## src/rtl/lct_quality_pipe_if.sv

```systemverilog
// Bus bundle for lct_quality_pipe: per-channel match flags in, qualities and counter readback out.
// The master drives the match flags and counter controls; the slave is the quality pipe.
interface lct_quality_pipe_if #(
  parameter int NCH   = 2,
  parameter int CNT_W = 16
);
  logic             run3_en;
  logic             vld_in;
  logic [NCH-1:0]   alct_clct_copad_match;
  logic [NCH-1:0]   alct_clct_gem_match;
  logic [NCH-1:0]   alct_clct_match;
  logic [NCH-1:0]   clct_copad_match;
  logic [NCH-1:0]   alct_copad_match;
  logic [NCH-1:0]   gemcsc_bend_enable;
  logic             cnt_clear;
  logic [2:0]       cnt_sel;
  logic [3*NCH-1:0] q_out;
  logic [2:0]       q_max;
  logic             vld_out;
  logic [CNT_W-1:0] cnt_rd;

  modport master (
    output run3_en, vld_in, alct_clct_copad_match, alct_clct_gem_match,
           alct_clct_match, clct_copad_match, alct_copad_match,
           gemcsc_bend_enable, cnt_clear, cnt_sel,
    input  q_out, q_max, vld_out, cnt_rd
  );

  modport slave (
    input  run3_en, vld_in, alct_clct_copad_match, alct_clct_gem_match,
           alct_clct_match, clct_copad_match, alct_copad_match,
           gemcsc_bend_enable, cnt_clear, cnt_sel,
    output q_out, q_max, vld_out, cnt_rd
  );
endinterface

```

## src/rtl/lct_quality_pipe.sv

```systemverilog
// LCT quality encoder: per-channel priority encode, fixed-latency pipeline,
// and saturating per-quality occupancy counters tallied at the output stage.
module lct_quality_pipe #(
  parameter int NCH        = 2,
  parameter int PIPE_DEPTH = 1,
  parameter int CNT_W      = 16
) (
  input logic            clock,
  input logic            global_reset,
  lct_quality_pipe_if.slave bus
);

  function automatic logic [2:0] encode_ch(
    input logic run3,
    input logic copad,
    input logic gem,
    input logic alct_clct,
    input logic clct_copad,
    input logic alct_copad,
    input logic bend
  );
    logic [2:0] q;
    q = 3'd0;
    if (!run3) begin
      q = alct_clct ? 3'd3 : 3'd0;
    end else if (copad) begin
      q = bend ? 3'd7 : 3'd6;
    end else if (gem) begin
      q = bend ? 3'd5 : 3'd4;
    end else if (alct_clct) begin
      q = 3'd3;
    end else if (clct_copad) begin
      q = 3'd1;
    end else if (alct_copad) begin
      q = 3'd2;
    end
    return q;
  endfunction

  logic [3*NCH-1:0]    enc;
  logic [3*NCH-1:0]    stage_q [PIPE_DEPTH];
  logic [PIPE_DEPTH-1:0] stage_v;
  logic [3*NCH-1:0]    q_last;
  logic                v_last;
  logic [2:0]          q_max_c;
  logic [2:0]          inc [8];
  logic [CNT_W:0]      sum [8];
  logic [CNT_W-1:0]    cnt_nxt [8];
  logic [CNT_W-1:0]    cnt [8];

  // Invalid words enter as all-zero so q_out/q_max read 0 whenever vld_out is low.
  always_comb begin
    enc = '0;
    for (int n = 0; n < NCH; n++) begin
      if (bus.vld_in) begin
        enc[3*n +: 3] = encode_ch(bus.run3_en,
                                  bus.alct_clct_copad_match[n],
                                  bus.alct_clct_gem_match[n],
                                  bus.alct_clct_match[n],
                                  bus.clct_copad_match[n],
                                  bus.alct_copad_match[n],
                                  bus.gemcsc_bend_enable[n]);
      end
    end
  end

  always_ff @(posedge clock or posedge global_reset) begin
    if (global_reset) begin
      for (int i = 0; i < PIPE_DEPTH; i++) begin
        stage_q[i] <= '0;
        stage_v[i] <= 1'b0;
      end
    end else begin
      stage_q[0] <= enc;
      stage_v[0] <= bus.vld_in;
      for (int i = 1; i < PIPE_DEPTH; i++) begin
        stage_q[i] <= stage_q[i-1];
        stage_v[i] <= stage_v[i-1];
      end
    end
  end

  assign q_last = stage_q[PIPE_DEPTH-1];
  assign v_last = stage_v[PIPE_DEPTH-1];

  always_comb begin
    q_max_c = 3'd0;
    for (int n = 0; n < NCH; n++) begin
      if (q_last[3*n +: 3] > q_max_c) begin
        q_max_c = q_last[3*n +: 3];
      end
    end
  end

  // Sum is one bit wider than the counter; a carry out means saturate.
  always_comb begin
    for (int k = 0; k < 8; k++) begin
      inc[k] = 3'd0;
      for (int n = 0; n < NCH; n++) begin
        if (v_last && (q_last[3*n +: 3] == 3'(k))) begin
          inc[k] = inc[k] + 3'd1;
        end
      end
      sum[k]     = {1'b0, cnt[k]} + {{(CNT_W-2){1'b0}}, inc[k]};
      cnt_nxt[k] = sum[k][CNT_W] ? {CNT_W{1'b1}} : sum[k][CNT_W-1:0];
    end
  end

  always_ff @(posedge clock or posedge global_reset) begin
    if (global_reset) begin
      for (int k = 0; k < 8; k++) begin
        cnt[k] <= '0;
      end
    end else if (bus.cnt_clear) begin
      for (int k = 0; k < 8; k++) begin
        cnt[k] <= '0;
      end
    end else begin
      for (int k = 0; k < 8; k++) begin
        cnt[k] <= cnt_nxt[k];
      end
    end
  end

  assign bus.q_out   = q_last;
  assign bus.q_max   = q_max_c;
  assign bus.vld_out = v_last;
  assign bus.cnt_rd  = cnt[bus.cnt_sel];

endmodule

```

## src/flat_wrapper.sv

```systemverilog
// flat-port wrapper written by rule: the top's interface ports become plain ports
module lct_quality_pipe_flat 
#(
  parameter int NCH        = 2,
  parameter int PIPE_DEPTH = 1,
  parameter int CNT_W      = 16
)
  (clock, global_reset, bus_run3_en, bus_vld_in, bus_alct_clct_copad_match, bus_alct_clct_gem_match, bus_alct_clct_match, bus_clct_copad_match, bus_alct_copad_match, bus_gemcsc_bend_enable, bus_cnt_clear, bus_cnt_sel, bus_q_out, bus_q_max, bus_vld_out, bus_cnt_rd);
  lct_quality_pipe_if #(.NCH(NCH), .CNT_W(CNT_W)) bus_i ();
  input logic clock;
  input logic global_reset;
  input wire logic [$bits(bus_i.run3_en)-1:0] bus_run3_en;
  input wire logic [$bits(bus_i.vld_in)-1:0] bus_vld_in;
  input wire logic [$bits(bus_i.alct_clct_copad_match)-1:0] bus_alct_clct_copad_match;
  input wire logic [$bits(bus_i.alct_clct_gem_match)-1:0] bus_alct_clct_gem_match;
  input wire logic [$bits(bus_i.alct_clct_match)-1:0] bus_alct_clct_match;
  input wire logic [$bits(bus_i.clct_copad_match)-1:0] bus_clct_copad_match;
  input wire logic [$bits(bus_i.alct_copad_match)-1:0] bus_alct_copad_match;
  input wire logic [$bits(bus_i.gemcsc_bend_enable)-1:0] bus_gemcsc_bend_enable;
  input wire logic [$bits(bus_i.cnt_clear)-1:0] bus_cnt_clear;
  input wire logic [$bits(bus_i.cnt_sel)-1:0] bus_cnt_sel;
  output wire logic [$bits(bus_i.q_out)-1:0] bus_q_out;
  output wire logic [$bits(bus_i.q_max)-1:0] bus_q_max;
  output wire logic [$bits(bus_i.vld_out)-1:0] bus_vld_out;
  output wire logic [$bits(bus_i.cnt_rd)-1:0] bus_cnt_rd;
  assign bus_i.run3_en = bus_run3_en;
  assign bus_i.vld_in = bus_vld_in;
  assign bus_i.alct_clct_copad_match = bus_alct_clct_copad_match;
  assign bus_i.alct_clct_gem_match = bus_alct_clct_gem_match;
  assign bus_i.alct_clct_match = bus_alct_clct_match;
  assign bus_i.clct_copad_match = bus_clct_copad_match;
  assign bus_i.alct_copad_match = bus_alct_copad_match;
  assign bus_i.gemcsc_bend_enable = bus_gemcsc_bend_enable;
  assign bus_i.cnt_clear = bus_cnt_clear;
  assign bus_i.cnt_sel = bus_cnt_sel;
  assign bus_q_out = bus_i.q_out;
  assign bus_q_max = bus_i.q_max;
  assign bus_vld_out = bus_i.vld_out;
  assign bus_cnt_rd = bus_i.cnt_rd;
  lct_quality_pipe #(.NCH(NCH), .PIPE_DEPTH(PIPE_DEPTH), .CNT_W(CNT_W)) u_core (.clock(clock), .global_reset(global_reset), .bus(bus_i));
endmodule
```

## config.mk

```make
export PLATFORM = ihp-sg13g2
export DESIGN_NAME = lct_quality_pipe_flat
export DESIGN_NICKNAME = d
export VERILOG_FILES = /design/src/rtl/lct_quality_pipe_if.sv /design/src/rtl/lct_quality_pipe.sv /design/src/flat_wrapper.sv
export SDC_FILE = /design/constraint.sdc
export NUM_CORES = 1
export LEC_CHECK = 0
export BUFFER_PORTS_ARGS = -buffer_cell sg13g2_buf_2
export CAP_MARGIN = 10
export CELL_PAD_IN_SITES_DETAIL_PLACEMENT = 0
export CELL_PAD_IN_SITES_GLOBAL_PLACEMENT = 1
export CORE_UTILIZATION = 50
export CTS_CLUSTER_DIAMETER = 50
export DETAILED_ROUTE_END_ITERATION = 12
export PLACE_DENSITY_LB_ADDON = 0.1
export SYNTH_ARGS = -nofsm -noshare
export SYNTH_HDL_FRONTEND = slang
export SYNTH_SLANG_ARGS = --single-unit
```

## constraint.sdc

```tcl
create_clock -name clock -period 3.91 [get_ports clock]
set_input_delay 0.5865 -clock clock [delete_from_list [all_inputs] [get_ports clock]]
set_output_delay 0.5865 -clock clock [all_outputs]
set_load 0.01 [all_outputs]
```

# --- Yosys cells after proc, flatten, opt, wreduce, memory -nomap -nowiden ---
# Cells that the tools add are included.
totals:
  word_cells: 112
  out_inout_bits: 26
  in_bits: 20
  register_bits: 135
classes:
  bitwise: 1
  addsub: 16
  n_eq_ne: 14
  n_reduce_logical: 18
  mux: 50
  n_lt_le_gt_ge: 3
op_table:
  columns: ["cell", "n"]
  rows:
  - ["$mux W16", 10]
  - ["$add A16 B3 Y17", 8]
  - ["$mux W128", 1]
  - ["$mux W3", 22]
  - ["$bmux W16 S3", 1]
  - ["$eq A3 B3 Y1 const B", 8]
  - ["$add A1 B1 Y2 const B", 8]
  - ["$logic_and A1 B1 Y1", 16]
  - ["$eq A3 B2 Y1 const B", 4]
  - ["$mux W1", 12]
  - ["$mux W2", 4]
  - ["$eq A3 B1 Y1 const B", 2]
  - ["$logic_not A3 Y1", 2]
  - ["$ge A4 B4 Y1 const B", 1]
  - ["$not A3 Y4", 1]
  - ["$gt A3 B1 Y1 const B", 1]
  - ["$gt A3 B3 Y1", 1]

# --- Longest topological paths before layout ---
# Gate-level depths: netlist of run 1.
logic_depth:
  word_depth: 8
  mapped_depth: 10
  depth_no_buf: 7

# --- Worst setup path before layout of run 1 ---
# Ideal clock, no wire load.
synth_timing:
  path_kind: "input-to-output"
  start: "input bus_cnt_sel[2]"
  end: "output bus_cnt_rd[0]"
  arrival_ns: 1.521
  path_slack_ns: 1.802
  n_path_buf: 2
  t_required_ns: 3.323
  cell_stages: 4
  cell_sequence: "buf_1 buf_1 mux4_1 mux2_1"
synth_via:
  elab_chain_cells: 4
synth_rtl:
  columns: ["item", "line", "rtl"]
  rows:
  - ["from (decl)", "flat_wrapper.sv:21", "input wire logic [$bits(bus_i.cnt_sel)-1:0] bus_cnt_sel;"]
  - ["$not A3 Y4 (not written as such)", "lct_quality_pipe.sv:128", "assign bus.cnt_rd = cnt[bus.cnt_sel];"]
  - ["$bmux W16 S3", "lct_quality_pipe.sv:128", null]
  - ["$mux W16 (not written as such) (2 in series)", "lct_quality_pipe.sv:128", null]
  - ["to (decl)", "flat_wrapper.sv:25", "output wire logic [$bits(bus_i.cnt_rd)-1:0] bus_cnt_rd;"]
# Every way passes these cells. The select of a mux whose other input is x is not followed.

# --- Worst setup path in the final report of run 1 ---
layout_timing:
  start: "input bus_cnt_sel[2]"
  end: "output bus_cnt_rd[12]"
# Same word-level chain as after synthesis.

==> reports/metrics.cfg, run 1 <==
[power]
clkPwrFrac_pct=45.4
leakagePower_nw=976.1
swShare_pct=16.61
ir_drop_mv=12.89
seq_power_share_pct=49.7
p_comb_share_pct=4.9
power_density_nw_per_um2=216.0
switchingPower_mw=0.6358
p_int_mw=3.191

[global_route]
grt_use_total_pct=10.18
grt_pass1_wl_mm=54.14
grt_antenna_before_repair=0
use_metal3_pct=15.85
top_usage_layer=Metal2
grt_pass1_vias=7853
use_metal2_pct=24.78
gr-total-overflow=0
grt_util_metal4_pct=1.098
grt_max_degree=17

[status]
outcome=finished, violations left
violations=fanout limit

[clock_network]
clock_latency_ps=370
cts_sinks=135
cts_resized=0
cts_tree=built
hold_buffers=0
cts_inserted_buffers=49
postCtsSetupBuffers=0
clk_pin_slew_worst_paths_ps=30
clockRootBuffer=buf_8
cts_htree_levels=5
clockBufferDepth=3

[synthesis]
synthesis.nets=1018
syn_area_per_cell_um2=16.24
ys_ff_latch=135
synth_comb_area_leader=simple AND/OR/NAND/NOR gates
synthSimpleGateAreaFrac_pct=25.64
syn_inst=998
synthMuxAreaShare_pct=9.537
yosys.area_share.xor_xnor_pct=3.761
ys.flop_type=dfrbpq_1
synth_cell_types=37
synthesis.area_um2=16210
ys_warn_count=1
yosysSeqAreaShare_pct=40.80
synth-compound-area-share_pct=11.59

[sta]
min_period_ps=2543
finalSetupTns_ps=0
max_freq_mhz=393.2
max_slew.worst_pin.slew_ps=574.0
rsz0062_at_grt=no
timing.slew.headroom_pct=77.11
drv_fanout=1
slew_violations=0
finalSetupViolCount=0
setup_ws_ps=1367
hold_viol_final=0
period_share_pct=65.05
fin_skew_ps=7.282

[placed_design]
numPortBuffers=45
dpl_cell_area_um2=16180
hpwl_mm=27.32
place_congestion=0.5553
pre_cts_slack_ps=1361

[die]
die_x_um=215.1
ios=46
nWellTaps=0
row_count=47
core-area_um2=31890
die_area_um2=46250
die_h_um=215.1
start_util_pct=50.82

[worst_setup_path]
crit_path_max_fanout=8
crit_type=in -> out
slowest_delay_ps=370
cp.required_ps=3320
critical_path_buf_inv_count=4
critPathCaptureType=output pin
cp_cell_sequence=buf_2, buf_1, buf_1, mux4_1, mux2_1, buf_2
crit_path_start_kind=input pin
crit_arrival_ps=1960
critPathTopFamily=buffers and inverters
slowest_stage=buf_1

[drt]
dr.pass1.iters=4
wl_mm=34.83
routedWlPerCell_um=32.19
vias=7877
final_antenna_net_count=0
drc_errors=0
drtIter0Drc=459
via_per_inst=7.280

[flow_run]
maxCapViolations=0

[layout]
syn2layout_area_growth_pct=9.324
final_cell_area_um2=17720
final_cell_mix=dfrbpq_1 (135), a21oi_1 (96), buf_1 (87), inv_1 (67), nor3_1 (61)
nNetsFinal=1097
antenna_cells=0
mostFrequentLayoutCell=dfrbpq_1
drive_gt1_share_pct=10.26

[worst_hold_path]
min_path_type=reg -> reg

registers in the layout, summed over array words and instances (netlist names):
signal	flops
u_core.bus.vld_out	1
u_core.cnt	128
u_core.bus.q_out	6
final timing paths:
kind	start	endpoint	slack, ps	cells past startpoint
worst max-delay path	bus_cnt_sel[2]	bus_cnt_rd[12]	1370	6
worst min-delay path	u_core.cnt[52]	u_core.cnt[52]	290	2
worst max register to register	u_core.bus.vld_out	u_core.cnt[91]	1830	10
worst min register to register	u_core.cnt[52]	u_core.cnt[52]	290	2
max in group asynchronous	global_reset	u_core.cnt[127]	2290	6
min in group asynchronous	global_reset	u_core.cnt[96]	620	2
cell type report:
class	count	area [µm²]
repair buffers	132	1040
flip-flops and latches	135	6613
multi-input cells	698	8192
fillers	1747	14170
inverters	61	333.9
clock inverters	7	38.10
clock buffers	49	1504
per-stage QoR:
stage	power [mW]	util [%]	hold slack, ps	cells
floorplan	2.073	-	273.1	998
global route	3.926	55.56	305.5	1082
detailed placement	2.103	50.73	285.3	1026
CTS	3.837	55.56	292.4	1082
finish	3.828	55.56	292.3	1082
global placement	2.100	50.73	294.9	1026
synthesized netlist by cell type (5+ instances only):
master    number  area, µm²
nor2_1        51      370.1
nand3_1       56      508.0
and2_1        33      299.4
or3_1          6      76.20
a21o_1        11      139.7
nor3_1        61      553.4
buf_8          6      141.5
nand3b_1       7      88.91
buf_1         70      508.0
a221oi_1      21      304.8
nor2b_1       19      172.4
nand4_1       39      424.6
and4_1        29      420.9
and3_1        33      419.1
nor4_1        11      119.8
or4_1          6      87.09
dfrbpq_1     135       6613
inv_1         60      326.6
a21oi_2        6      87.09
nor3_2         5      81.65
nand2_1       43      312.1
xnor2_1       31      450.0
buf_2         20      181.4
a22oi_1        8      86.79
nand2b_1      14      127.0
mux4_1        32       1219
a21oi_1       96      870.9
mux2_1        18      326.6
o21ai_1       43      390.1
xor2_1        11      159.7
power by group through the flow:
stage	registers, mW	clock network (mW)	logic (mW)
floorplan	1.92	0	0.151
global placement	1.92	0	0.182
detailed placement	1.92	0	0.186
CTS	1.90	1.75	0.187
global route	1.90	1.82	0.202
finish	1.90	1.74	0.187
worst register-to-register path, delay by kind of cell, from the launching register on:
family,cells,stage delay (ps)
and+or+nand+nor,2,300
DFF,1,210
buffers and inverters,5,880
xor gates and xnor gates,1,150
AOI/OAI and AO/OA,2,370
logic make-up after synthesis:
kind of cell / after synthesis
AOI/OAI and AO/OA: 185
xor gates and xnor gates: 42
and+or+nand+nor: 421
buffers and inverters: 165
muxes: 50
DFF: 135
metal layers:
layer	share of wire, %	wire, µm
Metal5	0.20	70
Metal4	5.1	1780
Metal3	44	15170
Metal2	51	17820
(Power assumes the default switching activity.)
==> run 2, diff against run 1 <==
==> constraint.sdc (replaced) <==
create_clock -name clock -period 2.7 [get_ports clock]
set_input_delay 0.405 -clock clock [delete_from_list [all_inputs] [get_ports clock]]
set_output_delay 0.405 -clock clock [all_outputs]
set_load 0.01 [all_outputs]
==> run 2 against run 1 <==
  * The flow still finishes with violations (fanout limit)
  * Via count grew 1.4%
  * Register-to-register slack worse by 1100 ps
  * Sequential power up 45%
  * Design area up 0.26%
  * Global-route usage decreased by 0.27 points
  * Critical path depth rose by 4
  * Final cell count rose by 0.55%
  * Critical path type is now reg -> reg
  * Clock power grew 45%
  * Die area unchanged
  * Combinational power grew 46%
  * Routed wire length shrank 1.4%
==> reports/metrics.cfg, run 2 (synthesis results as in run 1) <==
[status]
outcome=finished, violations left
violations=fanout limit

[worst_hold_path]
holdPathEnd=u_core.bus.vld_out
hold_depth=1
min_path_type=in -> reg
min_from=bus_vld_in

[global_route]
grt_pass1_vias=7567
grt_antenna_before_repair=0
grt_use_total_pct=9.916
grt_max_degree=17
gr-total-overflow=0
grt_pass1_wl_mm=52.76

[placed_design]
hpwl_mm=26.95
pre_cts_slack_ps=768.8
dpl_cell_area_um2=16220
place_congestion=0.5590
dp.cells=1032
numPortBuffers=45

[drt]
vias=7989
drc_errors=0
routedWlPerCell_um=31.57
final_antenna_net_count=0
dr.pass1.iters=5
wl_mm=34.35
via_per_inst=7.343
drtIter0Drc=566

[layout]
mostFrequentLayoutCell=dfrbpq_1
final_cell_area_um2=17770
largest_reg_flops=128
final_core_util_pct=55.71
syn2layout_area_growth_pct=9.604
antenna_cells=0
fill_cells=1740
final_cells=1088
drive_gt1_share_pct=10.29
largest-register=u_core.cnt
nNetsFinal=1103
final_cell_mix=dfrbpq_1 (135), a21oi_1 (96), buf_1 (93), inv_1 (66), nor3_1 (61)

[worst_setup_path]
r2r_cells=10
r2r_slack_ps=730
crit_path_max_fanout=8
critPathCaptureType=register
crit_path_start_kind=register
cp.required_ps=2940
r2r-start=u_core.bus.q_out[4]
crit_type=reg -> reg
r2r_end=u_core.cnt[79]
crit_arrival_ps=2200

[power]
p_int_mw=4.622
ir_drop_mv=3.046
leakagePower_nw=975.7
power_mw=5.548
clkPwrFrac_pct=45.4
power_density_nw_per_um2=312.2
p_comb_share_pct=4.9
seq_power_share_pct=49.7
switchingPower_mw=0.9251
swShare_pct=16.68

[sta]
period_share_pct=72.84
fin_skew_ps=5.378
slew_violations=0
finalSetupViolCount=0
hold_viol_final=0
max_slew.worst_pin.slew_ps=422.1
drv_fanout=1
timing.slew.headroom_pct=83.17
fin_hold_ws_ps=176.9
min_period_ps=1967
max_freq_mhz=508.5
rsz0062_at_grt=no
finalSetupTns_ps=0
setup_ws_ps=733.3

[die]
ios=46
die_x_um=215.1
start_util_pct=50.82
core-area_um2=31890
die_h_um=215.1
row_count=47
die_area_um2=46250
nWellTaps=0

[clock_network]
cts_sinks=135
clockRootBuffer=buf_8
postCtsSetupBuffers=0
cts_htree_levels=5
clockBufferDepth=3
clock_latency_ps=370
cts_tree=built
cts_inserted_buffers=49
hold_buffers=0
cts_resized=0
clk_pin_slew_worst_paths_ps=30

[flow_run]
maxCapViolations=0

run 2: worst max-delay path by stage:
stage,endpoint,start,slack (ps)
final,u_core.cnt[79],u_core.bus.q_out[4],730
after global routing,u_core.cnt[106],u_core.bus.q_out[2],530
after CTS,u_core.cnt[79],u_core.bus.q_out[4],760
after detailed placement,u_core.cnt[79],u_core.bus.q_out[4],770
after global placement,bus_cnt_rd[2],bus_cnt_sel[2],810
after floorplan,u_core.bus.q_out[0],global_reset,910
run 2: layout make-up:
| cell class | count | area (µm²) | area share, % |
|---|---|---|---|
| clock buffers | 49 | 1504 | 8.466 |
| inverters | 61 | 335.7 | 1.889 |
| multi-input cells | 698 | 8192 | 46.11 |
| flip-flops and latches | 135 | 6613 | 37.22 |
| repair buffers | 138 | 1083 | 6.097 |
| clock inverters | 7 | 38.10 | 0.2145 |
run 2: power groups by stage:
stage          logic (mW)  registers [mW]  clock network, mW
2_1_floorplan       0.218            2.77                  0
3_3_place_gp        0.268            2.78                  0
3_5_place_dp        0.273            2.78                  0
4_1_cts             0.274            2.76               2.53
5_1_grt             0.297            2.76               2.63
6_report            0.273            2.76               2.52
run 2: critical path, stage by stage (launching register included):
cell      delay (ps)
dfrbpq_1         210
buf_1            130
buf_1            140
nand2b_1          90
nor2_1           120
xnor2_1          170
o21ai_1          350
buf_1            200
buf_1            170
nand4_1          140
a21oi_1          110
run 2: layer usage:
metal,track usage (%),wire length (µm),up-vias
Metal3,15.03,14820,278
Metal1,-,-,3913
Metal4,0.4296,1791,0
Metal5,0,0,-
Metal2,25.29,17740,3798
